[config.mk]
export PLATFORM = ihp-sg13g2
export DESIGN_NAME = fb_scanout_reader
export DESIGN_NICKNAME = d
export VERILOG_FILES = /design/src/rtl/fb_scanout_reader.sv
export SDC_FILE = /design/constraint.sdc
export NUM_CORES = 1
export LEC_CHECK = 0
export BUFFER_PORTS_ARGS = -buffer_cell sg13g2_buf_2
export CORE_ASPECT_RATIO = 1.4
export CORE_MARGIN = 22
export CORE_UTILIZATION = 37
export DETAILED_ROUTE_END_ITERATION = 10
export GPL_TIMING_DRIVEN = 1
export PLACE_DENSITY = 0.59
export SYNTH_ARGS = -nofsm -noshare
export SYNTH_HDL_FRONTEND = slang
export SYNTH_SLANG_ARGS = --single-unit
[constraint.sdc]
create_clock -name iCLK -period 1.5 [get_ports iCLK]
set_input_delay 0.15 -clock iCLK [delete_from_list [all_inputs] [get_ports iCLK]]
set_output_delay 0.15 -clock iCLK [all_outputs]
set_load 0.03 [all_outputs]
[src/rtl/fb_scanout_reader.sv]
// Framebuffer scan-out reader: fetches pixels from SRAM in raster order during
// the read slots granted to it and streams them out through a small prefetch FIFO.
module fb_scanout_reader #(
  parameter int H_PIXELS   = 160,
  parameter int V_LINES    = 240,
  parameter int FIFO_DEPTH = 8
) (
  input  logic        iCLK,
  input  logic        iRST,
  input  logic        iFrameStart,
  input  logic        iGrant,
  output logic        oSramRd,
  output logic [17:0] oSramAddr,
  input  logic [7:0]  iSramData,
  output logic        oPixValid,
  output logic [7:0]  oPixColor,
  input  logic        iPixReady,
  output logic        oFrameDone,
  output logic        oUnderrun,
  output logic [1:0]  oDbgState
);

  localparam int PW = $clog2(FIFO_DEPTH);
  localparam int CW = PW + 1;
  localparam logic [CW:0] DEPTH_L = (CW+1)'(FIFO_DEPTH);
  localparam logic [8:0]  X_LAST  = 9'(H_PIXELS - 1);
  localparam logic [8:0]  Y_LAST  = 9'(V_LINES - 1);

  typedef enum logic [1:0] {
    ST_IDLE  = 2'd0,
    ST_FETCH = 2'd1,
    ST_DRAIN = 2'd2
  } state_t;

  state_t          state_q, state_d;
  logic [8:0]      x_q, x_d;
  logic [8:0]      y_q, y_d;
  logic [CW-1:0]   count_q, count_d;
  logic [PW-1:0]   rd_ptr_q, rd_ptr_d;
  logic [PW-1:0]   wr_ptr_q, wr_ptr_d;
  logic            inflight_q, inflight_d;
  logic [7:0]      mem_q [FIFO_DEPTH];

  logic            fifo_empty;
  logic            has_space;
  logic [CW:0]     used;
  logic            sram_rd;
  logic            flush;
  logic            push;
  logic            pop;
  logic            frame_done;
  logic            underrun;

  // Output stream: oPixValid means the head entry is presented; a transfer
  // happens on any cycle where oPixValid and iPixReady are both high, and the
  // head stays put until that transfer.
  always_comb begin
    state_d    = state_q;
    x_d        = x_q;
    y_d        = y_q;
    count_d    = count_q;
    rd_ptr_d   = rd_ptr_q;
    wr_ptr_d   = wr_ptr_q;
    sram_rd    = 1'b0;
    flush      = 1'b0;
    frame_done = 1'b0;

    fifo_empty = (count_q == '0);
    used       = {1'b0, count_q} + {{CW{1'b0}}, inflight_q};
    has_space  = (used < DEPTH_L);
    pop        = !fifo_empty && iPixReady;
    underrun   = iPixReady && fifo_empty && (state_q != ST_IDLE);

    case (state_q)
      ST_IDLE: begin
        if (iFrameStart) begin
          state_d = ST_FETCH;
          x_d     = '0;
          y_d     = '0;
        end
      end
      ST_FETCH: begin
        if (iFrameStart) begin
          flush = 1'b1;
        end else if (iGrant && has_space) begin
          sram_rd = 1'b1;
          if (x_q == X_LAST) begin
            x_d = '0;
            if (y_q == Y_LAST) begin
              y_d     = '0;
              state_d = ST_DRAIN;
            end else begin
              y_d = y_q + 9'd1;
            end
          end else begin
            x_d = x_q + 9'd1;
          end
        end
      end
      ST_DRAIN: begin
        if (iFrameStart) begin
          flush = 1'b1;
        end else if (pop && (count_q == CW'(1)) && !inflight_q) begin
          frame_done = 1'b1;
          state_d    = ST_IDLE;
        end
      end
      default: state_d = ST_IDLE;
    endcase

    // A restart drops buffered pixels and the byte returning this cycle.
    if (flush) begin
      state_d = ST_FETCH;
      x_d     = '0;
      y_d     = '0;
    end

    push       = inflight_q && !flush;
    inflight_d = sram_rd;

    if (flush) begin
      count_d  = '0;
      rd_ptr_d = '0;
      wr_ptr_d = '0;
    end else begin
      if (push) wr_ptr_d = wr_ptr_q + PW'(1);
      if (pop)  rd_ptr_d = rd_ptr_q + PW'(1);
      count_d = count_q + CW'(push) - CW'(pop);
    end
  end

  always_ff @(posedge iCLK or posedge iRST) begin
    if (iRST) begin
      state_q    <= ST_IDLE;
      x_q        <= '0;
      y_q        <= '0;
      count_q    <= '0;
      rd_ptr_q   <= '0;
      wr_ptr_q   <= '0;
      inflight_q <= 1'b0;
    end else begin
      state_q    <= state_d;
      x_q        <= x_d;
      y_q        <= y_d;
      count_q    <= count_d;
      rd_ptr_q   <= rd_ptr_d;
      wr_ptr_q   <= wr_ptr_d;
      inflight_q <= inflight_d;
    end
  end

  // Storage needs no reset: the color output is masked while the FIFO is empty.
  always_ff @(posedge iCLK) begin
    if (push) mem_q[wr_ptr_q] <= iSramData;
  end

  assign oSramRd    = sram_rd;
  assign oSramAddr  = {x_q, y_q};
  assign oPixValid  = !fifo_empty;
  assign oPixColor  = fifo_empty ? 8'h00 : mem_q[rd_ptr_q];
  assign oFrameDone = frame_done;
  assign oUnderrun  = underrun;
  assign oDbgState  = state_q;

endmodule

[ihp-sg13g2_excerpts/config.mk]
# Excerpt of ihp-sg13g2/config.mk
# A value set with ?= is a default, which the design's own settings replace.
export DONT_USE_CELLS += \
sg13g2_lgcp_1 \
sg13g2_sighold \
sg13g2_slgcp_1 \
sg13g2_dfrbp_2
export IO_PLACER_V ?= Metal2
export IO_PLACER_H ?= Metal3
export CORE_MARGIN ?= 17.5
export PLACE_DENSITY ?= 0.65
export MIN_ROUTING_LAYER    ?= Metal2
export MAX_ROUTING_LAYER    ?= Metal5
[ihp-sg13g2_excerpts/tech.lef]
# Excerpt of ihp-sg13g2/lef/sg13g2_tech.lef
LAYER Metal1
  TYPE ROUTING ;
  DIRECTION HORIZONTAL ;
  PITCH 0.42 ;
  WIDTH 0.16 ;
END Metal1
LAYER Metal2
  TYPE ROUTING ;
  DIRECTION VERTICAL ;
  PITCH 0.48 ;
  WIDTH 0.20 ;
END Metal2
LAYER Metal3
  TYPE ROUTING ;
  DIRECTION HORIZONTAL ;
  PITCH 0.42 ;
  WIDTH 0.20 ;
END Metal3
LAYER Metal4
  TYPE ROUTING ;
  DIRECTION VERTICAL ;
  PITCH 0.48 ;
  WIDTH 0.20 ;
END Metal4
LAYER Metal5
  TYPE ROUTING ;
  DIRECTION HORIZONTAL ;
  PITCH 0.42 ;
  WIDTH 0.20 ;
END Metal5
# Excerpt of ihp-sg13g2/lef/sg13g2_stdcell.lef
SITE CoreSite
  CLASS CORE ;
  SIZE 0.48 BY 3.78 ;
END CoreSite
[ihp-sg13g2_excerpts/setRC.tcl]
# Excerpt of ihp-sg13g2/setRC.tcl
# kohm/um and pF/um, for estimates until the routed wires are extracted.
set_layer_rc -layer Metal2 -resistance 2.53519E-03 -capacitance 1.69121E-04
set_layer_rc -layer Metal3 -resistance 1.54329E-03 -capacitance 1.82832E-04
set_layer_rc -layer Metal4 -resistance 6.31424E-04 -capacitance 1.66454E-04
set_layer_rc -layer Metal5 -resistance 6.84051E-04 -capacitance 8.57431E-05
set_wire_rc -signal -resistance 2.07259E-03 -capacitance 1.73072E-04
set_wire_rc -clock -resistance 2.48603E-03 -capacitance 1.44812E-04
[ihp-sg13g2_excerpts/cells.lib]
/* Parts of the Liberty data used for synthesis and timing (excerpt, values as in the source). It
   holds, for a selection of cell families, the type with the most instances after synthesis of run
   1. Some cells of the worst setup path after synthesis of run 1 are included. Delay tables are
   given for some arcs of that path. Other cells, attributes and tables are omitted. */
/* ihp-sg13g2/lib/sg13g2_stdcell_typ_1p20V_25C.lib */
library (sg13g2_stdcell_typ_1p20V_25C) {
  delay_model : table_lookup;
  capacitive_load_unit (1,pf);
  leakage_power_unit : "1pW";
  time_unit : "1ns";
  voltage_unit : "1V";
  input_threshold_pct_fall : 50;
  input_threshold_pct_rise : 50;
  nom_temperature : 25;
  nom_voltage : 1.2;
  output_threshold_pct_fall : 50;
  output_threshold_pct_rise : 50;
  slew_lower_threshold_pct_fall : 20;
  slew_lower_threshold_pct_rise : 20;
  slew_upper_threshold_pct_fall : 80;
  slew_upper_threshold_pct_rise : 80;
  operating_conditions (sg13g2_stdcell_typ_1p20V_25C) {
    process : 1;
    temperature : 25;
    voltage : 1.2;
  }
  lu_table_template (TIMING_DELAY_7x7ds1) {
    variable_1 : input_net_transition;
    variable_2 : total_output_net_capacitance;
  }
  cell (sg13g2_dfrbpq_1) {
    area : 48.9888;
    cell_leakage_power : 510.516;
    pin (Q) {
      direction : "output";
      function : "IQ";
      max_capacitance : 0.3;
      timing () {
        related_pin : "CLK";
        timing_sense : non_unate;
        timing_type : rising_edge;
        cell_fall (TIMING_DELAY_7x7ds1) {
          index_1 ("0.0186, 0.0966, 0.174, 0.3294, 0.6408, 1.263, 2.5074");
          index_2 ("0.001, 0.0234, 0.039, 0.0648, 0.108, 0.18, 0.3");
          values ( \
            "0.154285, 0.209118, 0.243731, 0.300859, 0.396453, 0.555453, 0.820278", \
            "0.191894, 0.246853, 0.281603, 0.338701, 0.434144, 0.593605, 0.857955", \
            "0.217177, 0.272107, 0.306819, 0.363899, 0.459339, 0.618299, 0.883161", \
            "0.253708, 0.308658, 0.343414, 0.400468, 0.495945, 0.654813, 0.919667", \
            "0.304544, 0.359502, 0.394272, 0.451322, 0.546755, 0.705678, 0.97054", \
            "0.373717, 0.428682, 0.463415, 0.520528, 0.615938, 0.774976, 1.03977", \
            "0.460282, 0.51517, 0.549932, 0.607023, 0.702482, 0.861511, 1.12629" \
          );
        }
      }
    }
    pin (CLK) {
      direction : "input";
      capacitance : 0.00276968;
    }
    pin (D) {
      direction : "input";
      capacitance : 0.00141962;
    }
    pin (RESET_B) {
      direction : "input";
      capacitance : 0.00508666;
    }
    ff (IQ,IQN) {
      clear : "RESET_B'";
      clocked_on : "CLK";
      next_state : "D";
    }
  }
  cell (sg13g2_mux2_1) {
    area : 18.144;
    cell_leakage_power : 246.339;
    pin (X) {
      direction : "output";
      function : "(!S*A0)+(S*A1)";
      max_capacitance : 0.3;
    }
    pin (A0) {
      direction : "input";
      capacitance : 0.00278055;
    }
    pin (A1) {
      direction : "input";
      capacitance : 0.00288461;
    }
    pin (S) {
      direction : "input";
      capacitance : 0.00505031;
    }
  }
  cell (sg13g2_nor2_1) {
    area : 7.2576;
    cell_leakage_power : 82.9235;
    pin (Y) {
      direction : "output";
      function : "!(A+B)";
      max_capacitance : 0.3;
    }
    pin (A) {
      direction : "input";
      capacitance : 0.00304068;
    }
    pin (B) {
      direction : "input";
      capacitance : 0.00291906;
    }
  }
  cell (sg13g2_nor3_2) {
    area : 16.3296;
    pin (Y) {
      direction : "output";
      function : "!(A+B+C)";
      max_capacitance : 0.6;
      timing () {
        related_pin : "C";
        timing_sense : negative_unate;
        timing_type : combinational;
        cell_rise (TIMING_DELAY_7x7ds1) {
          index_1 ("0.0186, 0.0966, 0.174, 0.3294, 0.6408, 1.263, 2.5074");
          index_2 ("0.001, 0.0468, 0.078, 0.1296, 0.216, 0.36, 0.6");
          values ( \
            "0.0462979, 0.253526, 0.390759, 0.617562, 0.997037, 1.62928, 2.68308", \
            "0.0695274, 0.282839, 0.420789, 0.648393, 1.02916, 1.66096, 2.71514", \
            "0.0837911, 0.313448, 0.451341, 0.678827, 1.05892, 1.69223, 2.74592", \
            "0.103388, 0.372808, 0.514885, 0.74282, 1.1224, 1.75539, 2.80949", \
            "0.131708, 0.469908, 0.631673, 0.872589, 1.25616, 1.88833, 2.94145", \
            "0.171893, 0.606864, 0.806901, 1.08925, 1.50625, 2.1514, 3.20189", \
            "0.229713, 0.794729, 1.05377, 1.40776, 1.91268, 2.63493, 3.73142" \
          );
        }
      }
    }
    pin (A) {
      direction : "input";
      capacitance : 0.00575969;
    }
    pin (B) {
      direction : "input";
      capacitance : 0.0057518;
    }
    pin (C) {
      direction : "input";
      capacitance : 0.00557185;
    }
  }
  cell (sg13g2_or3_2) {
    area : 14.5152;
    pin (X) {
      direction : "output";
      function : "(A+B+C)";
      max_capacitance : 0.6;
      timing () {
        related_pin : "C";
        timing_sense : positive_unate;
        timing_type : combinational;
        cell_fall (TIMING_DELAY_7x7ds1) {
          index_1 ("0.0186, 0.0966, 0.174, 0.3294, 0.6408, 1.263, 2.5074");
          index_2 ("0.001, 0.0468, 0.078, 0.1296, 0.216, 0.36, 0.6");
          values ( \
            "0.14715, 0.238257, 0.279294, 0.340483, 0.438591, 0.598889, 0.86539", \
            "0.176926, 0.267841, 0.309214, 0.370601, 0.46869, 0.629068, 0.895195", \
            "0.204113, 0.29589, 0.336976, 0.398735, 0.496968, 0.657509, 0.925375", \
            "0.248011, 0.342316, 0.383738, 0.445965, 0.544819, 0.705832, 0.972236", \
            "0.312144, 0.412089, 0.45431, 0.516736, 0.615186, 0.776284, 1.04263", \
            "0.394661, 0.50913, 0.552469, 0.617019, 0.712587, 0.872706, 1.13856", \
            "0.506949, 0.639821, 0.688314, 0.752884, 0.856087, 1.0158, 1.28081" \
          );
        }
      }
    }
    pin (A) {
      direction : "input";
      capacitance : 0.00258569;
    }
    pin (B) {
      direction : "input";
      capacitance : 0.00252154;
    }
    pin (C) {
      direction : "input";
      capacitance : 0.00239671;
    }
  }
}
---- Cells and area after synthesis of run 1, for the excerpt's cell types ----
cells by type
  cell                           number  area (µm²)
  dfrbpq_1                       95      4,653.9
  mux2_1                         66      1,197.5
  nor2_1                         22      159.7
  nor3_2                         6       98.0
  or3_2                          1       14.5
  types not in the excerpt (32)  239     2,933.8
  total                          429     9,057.4

---- Worst setup path after synthesis of run 1, arc by arc ----
OpenSTA, ideal clock, no wires.
launch
  path kind ............................... register -> register
  launch clock arrival .................... 0.0000 ns
arc by arc
  cell      pins      transitions   input transition (ns)  fanout  output load (pF)  cell delay (ns)  arrival at the output (ns)
  dfrbpq_1  CLK to Q  rise to fall  0.0000                 2       0.0384            0.2334           0.2334
  buf_8     A to X    fall to fall  0.1233                 5       0.0160            0.1142           0.3476
  xor2_1    A to X    fall to fall  0.0256                 2       0.0054            0.1025           0.4501
  and2_2    B to X    fall to fall  0.0539                 2       0.0138            0.1106           0.5608
  buf_8     A to X    fall to fall  0.0376                 10      0.0299            0.0823           0.6431
  or3_2     C to X    fall to fall  0.0273                 4       0.0216            0.1914           0.8345
  nor3_2    C to Y    fall to rise  0.0702                 1       0.0087            0.0972           0.9317
  buf_8     A to X    rise to rise  0.0975                 8       0.0408            0.1098           1.0415
  mux2_1    S to X    rise to fall  0.0368                 1       0.0014            0.1477           1.1892
end of the path
  arrival ................................. 1.1892 ns
  data required time ...................... 1.3779 ns
  path slack .............................. 0.1887 ns

==> results_dict.tcl, run 1 <==
set metrics [dict create \
    outcome "finished, violations left" \
    violations "fanout limit" \
    final_max_slew_viol_count 0 \
    buffers_on_ports 44 \
    drt_pass1_iterations 4 \
    area_growth_syn_to_layout_pct 14.8 \
    place_ws_ps 144 \
    grt-ovfl-total 0 \
    criticalPathCategory "reg2out" \
    wl_um 16200 \
    sink_count_of_the_clock_tree 95 \
    clkLatencyLatePin_ps 300 \
    synth_flop_cell "sg13g2_dfrbpq_1" \
    p_leak_nw 907 \
    via_per_inst 6.18 \
    top_layer_used "Metal4" \
    worstMarginPinSlew_ps 338 \
    route.layer.metal2.wl_um 9300 \
    critical-path-slowest-cell "sg13g2_dfrbpq_1" \
    drc 0 \
    antenna_violating_nets_post_route 0 \
    clock_tree_from_tritoncts "done" \
    antenna_found_initial 0 \
    dr_wl_metal3_um 6680 \
    post-synth-top-area-cell "sg13g2_dfrbpq_1" \
    die-height_um 229 \
    wire_length_of_the_first_global_routing_pass_um 24900 \
    power_frac_comb_pct 10.0 \
    synth_largest_type_area_fraction_pct 51.4 \
    timing.max_cap.violations 0 \
    detailedPlacementHpwl_um 11900 \
    worstPathCellList "nand4_1 > buf_1 > and4_1 > buf_2" \
    totalNegativeSetupSlack_ps 0 \
    total_routing_usage_reported_by_global_routing_pct 5.57 \
    final_critical_path_setup_slack_ps 98.1 \
    largest_fanout_on_the_critical_path 8 \
    number_of_buffers_created_by_cts 17 \
    synth-compound-area-share_pct 5.15 \
    timing.critical_path.max_delay_family "simple AND/OR/NAND/NOR gates" \
    clock_tree.root_cell "sg13g2_buf_8" \
    floorplan.die_area_mm2 0.0404 \
    worst_slew_margin_rel_pct 86.5 \
    route.vias.total 3345 \
    worst_clock_skew_ps 12.3 \
    power_per_cell_area_mw_per_mm2 660 \
    min-delay-path-class "in2reg" \
    timing.final.crit_share_pct 93.5 \
    netlist_area_mm2 0.00906 \
    final-hold-violation-count 0 \
    cell_internal_power_dissipation_w 0.00564 \
    cp-end-kind "output port" \
    clock_power_share_pct 34.3 \
    vdd_ir_drop_max_uv 9310 \
    crit_path_start_kind "register" \
    drv_fanout 1 \
    die_x_um 176 \
    nNetsFinal 555 \
    via_count_of_the_first_global_routing_pass 3488 \
    synth_comb_area_leader "multiplexers" \
    timing.critical_path.slowest_cell_delay_ps 270 \
    wl_per_cell_um 29.9 \
    post_synth_most_frequent_cells "95 x sg13g2_dfrbpq_1, 66 x sg13g2_mux2_1, 22 x sg13g2_nor2_1, 21 x sg13g2_nand2_1, 20 x sg13g2_a21oi_1" \
    cts_hold_repair.buffers 0 \
    initial_drc_count 176 \
    rrSetupSlack_ps 140 \
    yosys.area_share.xor_xnor_pct 2.40 \
    detailroute.wirelength.metal4_um 199 \
    clk_transition_reported_paths_ps 30 \
    critical_path_arrival_ps 1250 \
    synthCells 429 \
    synth.top_cells.by_area "sg13g2_dfrbpq_1 51%, sg13g2_mux2_1 13%, sg13g2_mux4_1 6.7%" \
    rsz0062_at_grt "false" \
    net-switching-power_w 0.00122 \
    synth.lib_cells_used.distinct 37 \
    utilization_pct 43.4 \
    postSynthRegisterBits 95 \
    grt_start_max_net_pins 17 \
    synth_sequential_area_ratio_pct 51.4 \
    ys.warnings.count 1 \
    muxShareOfSynthArea_pct 20.0 \
    cts_max_level 4 \
    synthMostInstantiatedCell "sg13g2_dfrbpq_1" \
    drive_gt1_share_pct 17.0 \
    power_frac_seq_pct 55.7 \
    antenna-diode-count 0 \
    core_area_mm2 0.0240 \
    initial_core_util_pct 37.8 \
    dpl.cell_count 522 \
    setup_viol 0 \
    fp-row-count 48 \
    required_ps 1350 \
    critical_path.n_buffers_inverters 2 \
    final_cell_count_no_fill 541 \
    syn_area_per_cell_um2 21.1 \
    fmax_ghz 0.713 \
    hold-worst-slack_ps 101 \
    synth_simple_gate_area_share_pct 13.8 \
    place.gp.congestion 0.495 \
    clockBufferDepth 2 \
    floorplan.io_pins 45 \
    final.min_clock_period_ps 1400 \
    floorplan.tapcells 0 \
    power_switching_share_pct 17.7 \
]
-- state kept, by name (all words and copies together), names as in the netlist --
| signal | count |
|---|---|
| mem_q | 64 |
| oDbgState | 2 |
| wr_ptr_q | 3 |
| y_q | 9 |
| count_q | 4 |
| inflight_q | 1 |
| rd_ptr_q | 3 |
| x_q | 9 |
-- metrics by stage --
| stage | total power (W) | cell area (um^2) |
|---|---|---|
| 2_1_floorplan | 0.00435 | 9510 |
| 3_3_place_gp | 0.00452 | 9610 |
| 3_5_place_dp | 0.00453 | 9610 |
| 4_1_cts | 0.00691 | 10400 |
| 5_1_grt | 0.00708 | 10400 |
| 6_report | 0.00686 | 10400 |
-- placed cells by master, fill, tap and decap left out, types with 2 or more instances in the layout --
cell type / count
sg13g2_a22oi_1: 3
sg13g2_nor4_1: 4
sg13g2_inv_1: 17
sg13g2_mux4_1: 16
sg13g2_and2_1: 4
sg13g2_buf_2: 55
sg13g2_mux2_1: 66
sg13g2_nand2b_1: 15
sg13g2_nor2_1: 22
sg13g2_o21ai_1: 14
sg13g2_buf_8: 2
sg13g2_or3_1: 3
sg13g2_nand3b_1: 2
sg13g2_a21oi_1: 20
sg13g2_nor2b_1: 6
sg13g2_nand3_1: 14
sg13g2_and4_1: 5
sg13g2_a21oi_2: 4
sg13g2_nand4_1: 11
sg13g2_tiehi: 64
sg13g2_a21o_1: 3
sg13g2_or4_1: 2
sg13g2_buf_1: 19
sg13g2_dfrbpq_1: 94
sg13g2_xnor2_1: 11
sg13g2_a221oi_1: 2
sg13g2_nor3_2: 7
sg13g2_nor3_1: 6
sg13g2_nand2_1: 21
sg13g2_xor2_1: 4
sg13g2_nor4_2: 2
sg13g2_buf_16: 16
-- metal layers --
layer	GRT usage (%)	vias up
Metal5	0	-
Metal4	0.0795	0
Metal3	7.98	40
Metal2	15.1	1545
Metal1	-	1760
-- repair_timing --
action / 4_1_cts / 5_1_grt
resized for setup: 2 / 3
setup endpoints to repair: 5 / 7
setup buffers: 0 / 1
pin swaps: 0 / 1
-- final cells by class --
class | count | area (um^2)
fillers | 1418 | 13600
flip-flops and latches | 95 | 4660
multi-input cells | 272 | 3760
clock buffers | 17 | 749
repair buffers | 76 | 675
tie cells | 64 | 464
inverters | 16 | 87.1
clock inverters | 1 | 5.44
-- worst reg2reg max path, stage delays in order (launching register included) --
cell             delay (ps)
sg13g2_dfrbpq_1         270
sg13g2_and4_1           250
sg13g2_and4_1           280
sg13g2_a21oi_2          160
sg13g2_or4_1            220
sg13g2_o21ai_1           40
-- power groups by stage --
stage               logic, W  clock network, W  registers, W
floorplan           0.000547                 0       0.00380
global placement    0.000670                 0       0.00385
detailed placement  0.000684                 0       0.00385
CTS                 0.000689           0.00240       0.00382
global route        0.000751           0.00249       0.00384
finish              0.000683           0.00235       0.00382
-- kinds of logic after synthesis --
logic type / count (synthesis)
AO/OA/AOI/OAI: 46
XOR/XNOR: 15
buffers and inverters: 61
flip-flops: 95
multiplexers: 82
other: 1
AND/OR/NAND/NOR: 129
-- path summary, 6_finish.rpt --
| check | from | to | cells past startpoint |
|---|---|---|---|
| setup / recovery | count_q[1] | oSramRd | 4 |
| hold / removal | iSramData[6] | mem_q[1][6] | 2 |
| setup reg to reg | x_q[1] | y_q[0] | 5 |
| hold reg to reg | mem_q[3][0] | mem_q[3][0] | 1 |
| max in group asynchronous | iRST | x_q[3] | 4 |
| min in group asynchronous | iRST | y_q[7] | 2 |
Note: power is estimated with default switching activity, not from simulation.
==> run 2, diff against run 1 <==
- clock period: 1.5 -> 1.7 ns (I/O delays scaled with it)
==> run 2 against run 1 <==
Against the previous run: routed wire length is 2.3% lower; clock-buffer cell count unchanged; sequential power decreased by 12%; global-route usage down 0.076 points; critical path type unchanged; power is 12% lower; the run still ends with fanout limit unresolved; highest routed layer unchanged; flip-flop and latch count is the same; combinational power shrank 13%; critical endpoint is now oPixColor[2].
==> results_dict.tcl, run 2 (synthesis results as in run 1) <==
set metrics [dict create \
    worst_clock_skew_ps 7.03 \
    grtUsagemetal3_pct 8.00 \
    cp-end-kind "output port" \
    whs_endpoint "oDbgState[1]" \
    power_frac_seq_pct 55.8 \
    critical_path_arrival_ps 1390 \
    required_ps 1530 \
    totalNegativeSetupSlack_ps 0 \
    floorplan.tapcells 0 \
    die-height_um 229 \
    place.gp.congestion 0.497 \
    power_per_cell_area_mw_per_mm2 583 \
    cts_max_level 4 \
    antenna_violating_nets_post_route 0 \
    number_of_buffers_created_by_cts 17 \
    clock_tree_from_tritoncts "done" \
    clk_transition_reported_paths_ps 30 \
    layout.cells.most_common "sg13g2_dfrbpq_1" \
    layout_top_registers "mem_q: 64 flops, x_q: 9 flops, y_q: 9 flops" \
    metal2_demand_to_capacity_share_in_global_routing_pct 14.8 \
    outcome "finished, violations left" \
    drive_gt1_share_pct 16.0 \
    wl_um 15800 \
    criticalPathCategory "reg2out" \
    p_leak_nw 909 \
    via_count_of_the_first_global_routing_pass 3462 \
    postPlaceCellArea_mm2 0.00959 \
    fmax_ghz 0.640 \
    worst_slew_margin_rel_pct 85.5 \
    critical-path-slowest-cell "sg13g2_dfrbpq_1" \
    clock_power_share_pct 34.4 \
    drv_fanout 1 \
    drt_pass1_iterations 4 \
    violations "fanout limit" \
    rrSetupSlack_ps 260 \
    wl_per_cell_um 29.3 \
    drc 0 \
    postCtsSetupBuffers 0 \
    largest_register_ffs 64 \
    vdd_ir_drop_max_uv 11100 \
    crit-reg2reg-capture "y_q[1]" \
    initial_drc_count 100 \
    initial_core_util_pct 37.8 \
    final.min_clock_period_ps 1560 \
    clock_tree.root_cell "sg13g2_buf_8" \
    crit_path_start_kind "register" \
    utilization_pct 43.2 \
    die_x_um 176 \
    worstPathCellList "buf_4 > mux4_1 > nand2_1 > a21oi_1 > buf_2" \
    global_route.usage.metal4_pct 0 \
    rsz0062_at_grt "false" \
    timing.max_cap.violations 0 \
    min-delay-path-class "in2reg" \
    final_max_slew_viol_count 0 \
    grt-ovfl-total 0 \
    clkLatencyLatePin_ps 300 \
    nNetsFinal 553 \
    sink_count_of_the_clock_tree 95 \
    hp-start "iFrameStart" \
    final-hold-violation-count 0 \
    cell_internal_power_dissipation_w 0.00497 \
    worstMarginPinSlew_ps 364 \
    power.total_w 0.00604 \
    net-switching-power_w 0.00106 \
    area_growth_syn_to_layout_pct 14.3 \
    timing.final.crit_share_pct 91.9 \
    largest_register_by_flop_count "mem_q" \
    largest_fanout_on_the_critical_path 7 \
    route.vias.total 3321 \
    core_area_mm2 0.0240 \
    total_routing_usage_reported_by_global_routing_pct 5.50 \
    hold_depth 2 \
    floorplan.die_area_mm2 0.0404 \
    buffers_on_ports 44 \
    grt_start_max_net_pins 17 \
    critical_path.reg2reg.startpoint "inflight_q" \
    setup_viol 0 \
    wire_length_of_the_first_global_routing_pass_um 24200 \
    fp-row-count 48 \
    cts_hold_repair.buffers 0 \
    floorplan.io_pins 45 \
    most_frequent_cells_in_the_layout "95 x sg13g2_dfrbpq_1, 66 x sg13g2_mux2_1, 64 x sg13g2_tiehi" \
    detailedPlacementHpwl_um 11700 \
    power_frac_comb_pct 9.8 \
    antenna_found_initial 0 \
    clockBufferDepth 2 \
    timing.critical_path.slowest_cell_delay_ps 350 \
    design_area_mm2 0.0104 \
    power_switching_share_pct 17.6 \
    grt.busiest_layer "Metal2" \
    worst-r2r-cell-count 5 \
    via_per_inst 6.16 \
    antenna-diode-count 0 \
]
[run 2: metrics by stage]
stage / hold slack (ps) / instances / setup slack, ps
2_1_floorplan: 299 / 492 / 389
3_3_place_gp: 309 / 521 / 281
3_5_place_dp: 311 / 521 / 301
4_1_cts: 43.2 / 539 / 46.5
5_1_grt: 51.2 / 539 / 15.8
6_report: 50.2 / 539 / 137
[run 2: repair_timing]
action | in CTS | in global routing
endpoints found under the setup margin | 0 | 2
endpoints found under the hold margin | 0 | 0
resized for setup | 0 | 2
[run 2: worst max-delay path, delay by kind of cell (launching register included)]
family | cells | cell delay, ps
compound gates | 1 | 80
buf+inv | 2 | 370
flops | 1 | 350
mux | 1 | 250
simple gates | 1 | 50
[run 2: per-layer routing]
metal	wire, um	share of wire [%]
Metal5	0	0
Metal2	9010	57
Metal3	6710	42
Metal4	81	0.51
[run 2: power by group through the flow]
stage | sequential (W) | clock (W) | combinational (W)
after floorplan | 0.00336 | 0 | 0.000483
after detailed placement | 0.00340 | 0 | 0.000601
after CTS | 0.00337 | 0.00211 | 0.000607
after global routing | 0.00338 | 0.00219 | 0.000655
after global placement | 0.00339 | 0 | 0.000594
final | 0.00337 | 0.00208 | 0.000594
[run 2: area by class of cell]
class,count,area (um^2)
sequential,95,4650
clock inverter,1,5.44
timing repair buffer,74,651
clock buffer,17,749
tie,64,464
inverter,16,87.1
multi-input combinational,272,3740
fill,1415,13600
[run 2: worst max-delay path by stage]
stage	startpoint	to	slack, ps	depth (start not counted)
2_1_floorplan	oDbgState[1]	mem_q[0][0]	390	8
3_3_place_gp	inflight_q	y_q[1]	280	5
3_5_place_dp	inflight_q	y_q[1]	300	5
4_1_cts	rd_ptr_q[2]	oPixColor[2]	50	5
5_1_grt	count_q[2]	oPixColor[2]	20	6
6_report	rd_ptr_q[2]	oPixColor[2]	140	5
==> run 3, diff against run 2 <==
--- a/config.mk
+++ b/config.mk
@@ -7,2 +7,3 @@
 export LEC_CHECK = 0
+export ABC_AREA = 1
 export BUFFER_PORTS_ARGS = -buffer_cell sg13g2_buf_2
==> constraint.sdc (replaced) <==
create_clock -name iCLK -period 1.75 [get_ports iCLK]
set_input_delay 0.2625 -clock iCLK [delete_from_list [all_inputs] [get_ports iCLK]]
set_output_delay 0.2625 -clock iCLK [all_outputs]
set_load 0.03 [all_outputs]
==> run 3 against run 2 <==
Against the previous run: the run still ends with fanout limit unresolved; critical path depth increased by 3; hold slack improved by 150 ps; clock skew increased by 7.9 ps; routed wire length increased by 4.5%; first-iteration DRC count increased by 72%; sequential share of layout area increased by 0.11 points; combinational power increased to 3.0 times the previous value; synthesized cell count increased by 28%; clock-buffer cell count unchanged; largest power group unchanged.
==> results_dict.tcl, run 3 <==
set metrics [dict create \
    fmax_ghz 0.617 \
    route.vias.total 4028 \
    netlist_area_mm2 0.00863 \
    worst_slew_margin_rel_pct 91.1 \
    wl_um 16500 \
    synth_largest_type_area_fraction_pct 53.9 \
    initial_core_util_pct 37.8 \
    antenna-diode-count 0 \
    worst-r2r-cell-count 10 \
    synth.top_cells.by_area "sg13g2_dfrbpq_1 54%, sg13g2_o21ai_1 10%, sg13g2_nand2_1 7.7%" \
    critical-path-slowest-cell "sg13g2_dfrbpq_1" \
    antenna_violating_nets_post_route 0 \
    critical_path_arrival_ps 1360 \
    timing.critical_path.slowest_cell_delay_ps 240 \
    antenna_found_initial 0 \
    cts_max_level 4 \
    final_max_slew_viol_count 0 \
    final.min_clock_period_ps 1620 \
    largest_register_ffs 64 \
    via_count_of_the_first_global_routing_pass 4104 \
    hold-worst-slack_ps 198 \
    totalNegativeSetupSlack_ps 0 \
    grt-ovfl-total 0 \
    number_of_buffers_created_by_cts 17 \
    p_leak_nw 826 \
    timing.final.crit_share_pct 92.6 \
    cp_common_cell "sg13g2_a21oi_1" \
    floorplan.io_pins 45 \
    synth_sequential_area_ratio_pct 53.9 \
    nNetsFinal 708 \
    rrSetupSlack_ps 330 \
    drt_pass1_iterations 4 \
    min-delay-path-class "in2reg" \
    core_area_mm2 0.0229 \
    place.gp.congestion 0.524 \
    clock_tree_from_tritoncts "done" \
    floorplan.die_area_mm2 0.0389 \
    wire_length_of_the_first_global_routing_pass_um 26100 \
    criticalPathCategory "reg2out" \
    clkLatencyLatePin_ps 300 \
    violations "fanout limit" \
    drive_gt1_share_pct 14.8 \
    whs_endpoint "inflight_q" \
    crit_path_start_kind "register" \
    die_x_um 173 \
    total_routing_usage_reported_by_global_routing_pct 5.87 \
    synthCells 551 \
    critical_path.reg2reg.startpoint "oDbgState[0]" \
    hp-start "iGrant" \
    cts_hold_repair.buffers 0 \
    power_per_cell_area_mw_per_mm2 718 \
    floorplan.tapcells 0 \
    drv_fanout 1 \
    area_growth_syn_to_layout_pct 19.6 \
    rsz0062_at_grt "false" \
    worstPathCellList "inv_2 > nor2_2 > buf_1 > o21ai_1 > a21oi_1 > nor2_1 > a21oi_1 > buf_2" \
    required_ps 1490 \
    synth.lib_cells_used.distinct 32 \
    crit-reg2reg-capture "y_q[2]" \
    grt_start_max_net_pins 17 \
    largest_register_by_flop_count "mem_q" \
    post-synth-top-area-cell "sg13g2_dfrbpq_1" \
    detailedPlacementHpwl_um 13000 \
    layout_top_registers "mem_q: 64 flops, x_q: 9 flops, y_q: 9 flops" \
    timing.max_cap.violations 0 \
    synth_flop_cell "sg13g2_dfrbpq_1" \
    postCtsSetupBuffers 0 \
    via_per_inst 5.80 \
    most_frequent_cells_in_the_layout "95 x sg13g2_o21ai_1, 95 x sg13g2_dfrbpq_1, 92 x sg13g2_nand2_1" \
    critical_path.n_buffers_inverters 3 \
    fp-row-count 47 \
    final_critical_path_setup_slack_ps 129 \
    buffers_on_ports 44 \
    clk_transition_reported_paths_ps 30 \
    worstMarginPinSlew_ps 222 \
    largest_fanout_on_the_critical_path 5 \
    syn_area_per_cell_um2 15.7 \
    final-hold-violation-count 0 \
    clock_tree.root_cell "sg13g2_buf_8" \
    ys.warnings.count 1 \
    cp-end-kind "output port" \
    setup_viol 0 \
    clockBufferDepth 2 \
    initial_drc_count 172 \
    wl_per_cell_um 23.8 \
    die-height_um 225 \
    hold_depth 3 \
    worst_clock_skew_ps 14.9 \
    sink_count_of_the_clock_tree 95 \
    place_ws_ps 326 \
    postSynthRegisterBits 95 \
    post_synth_most_frequent_cells "95 x sg13g2_dfrbpq_1, 95 x sg13g2_o21ai_1, 92 x sg13g2_nand2_1, 60 x sg13g2_inv_1, 38 x sg13g2_a21oi_1" \
    vdd_ir_drop_max_uv 9500 \
    timing.critical_path.max_delay_family "buffers and inverters" \
    outcome "finished, violations left" \
    drc 0 \
]
run 3: cell count changes in the layout (fill, tap and decap cells not counted), sizes merged, moves of 5 or more:
cell / delta
inv: +46
nor2: +13
and2: -5
mux4: -16
xnor2: -7
a21o: +5
nand3: +7
buf: +6
o21ai: +81
and4: -5
nand4: -8
a21oi: +17
mux2: -60
nand2: +87
run 3: how the worst max path moves through the flow:
stage	slack, ps	from	to	cells after the start
2_1_floorplan	510	oDbgState[0]	x_q[0]	6
3_3_place_gp	320	rd_ptr_q[0]	oPixColor[1]	8
3_5_place_dp	330	rd_ptr_q[0]	oPixColor[1]	8
4_1_cts	50	rd_ptr_q[1]	oPixColor[6]	5
5_1_grt	20	rd_ptr_q[2]	oPixColor[3]	7
6_report	130	rd_ptr_q[0]	oPixColor[1]	8
run 3: logic make-up (layout without fill, tap and decap cells):
kind of cell | count (synthesis) | count (layout) | synth area share [%]
other | 1 | 64 | 0.0841
AOI/OAI and AO/OA | 150 | 150 | 16.5
and+or+nand+nor | 215 | 215 | 21.1
DFF | 95 | 95 | 53.9
xor gates and xnor gates | 4 | 4 | 0.672
muxes | 6 | 6 | 1.26
buffers and inverters | 80 | 160 | 6.51
run 3: cell type report:
class / count / area (um^2)
fill: 1423 / 12500
sequential: 95 / 4650
multi-input combinational: 375 / 3430
clock buffer: 17 / 749
timing repair buffer: 80 / 686
tie: 64 / 464
inverter: 62 / 343
clock inverter: 1 / 5.44
run 3: metal layers:
metal	GRT usage (%)	routed length (um)	vias to the layer above
Metal4	0	372	0
Metal5	0	0	-
Metal2	15.7	9300	1832
Metal3	8.67	6830	75
Metal1	-	-	2121
run 3: tightest hold or removal path, delay by kind of cell:
| kind | cells | cell delay [ps] |
|---|---|---|
| simple gates | 2 | 120 |
| buf+inv | 1 | 60 |
run 3: metrics by stage:
| step | utilization, % | power, W | area (um^2) | cells |
|---|---|---|---|---|
| after floorplan | - | 0.00488 | 9090 | 614 |
| after global placement | 41.8 | 0.00538 | 9550 | 676 |
| after detailed placement | 41.8 | 0.00541 | 9550 | 676 |
| after CTS | 45.1 | 0.00746 | 10300 | 694 |
| after global routing | 45.2 | 0.00775 | 10300 | 694 |
| final | 45.2 | 0.00742 | 10300 | 694 |
run 3: where the power goes:
group	switching [W]	total, W	internal (W)
Combinational	0.00117	0.00181	0.000637
Clock	0.000645	0.00201	0.00137
Sequential	0.000181	0.00360	0.00342
Total	0.00200	0.00742	0.00542
run 3: what timing repair did:
item                       4_1_cts  5_1_grt
setup endpoints to repair        2        5
cloned                           0        0
resized for setup                1        4
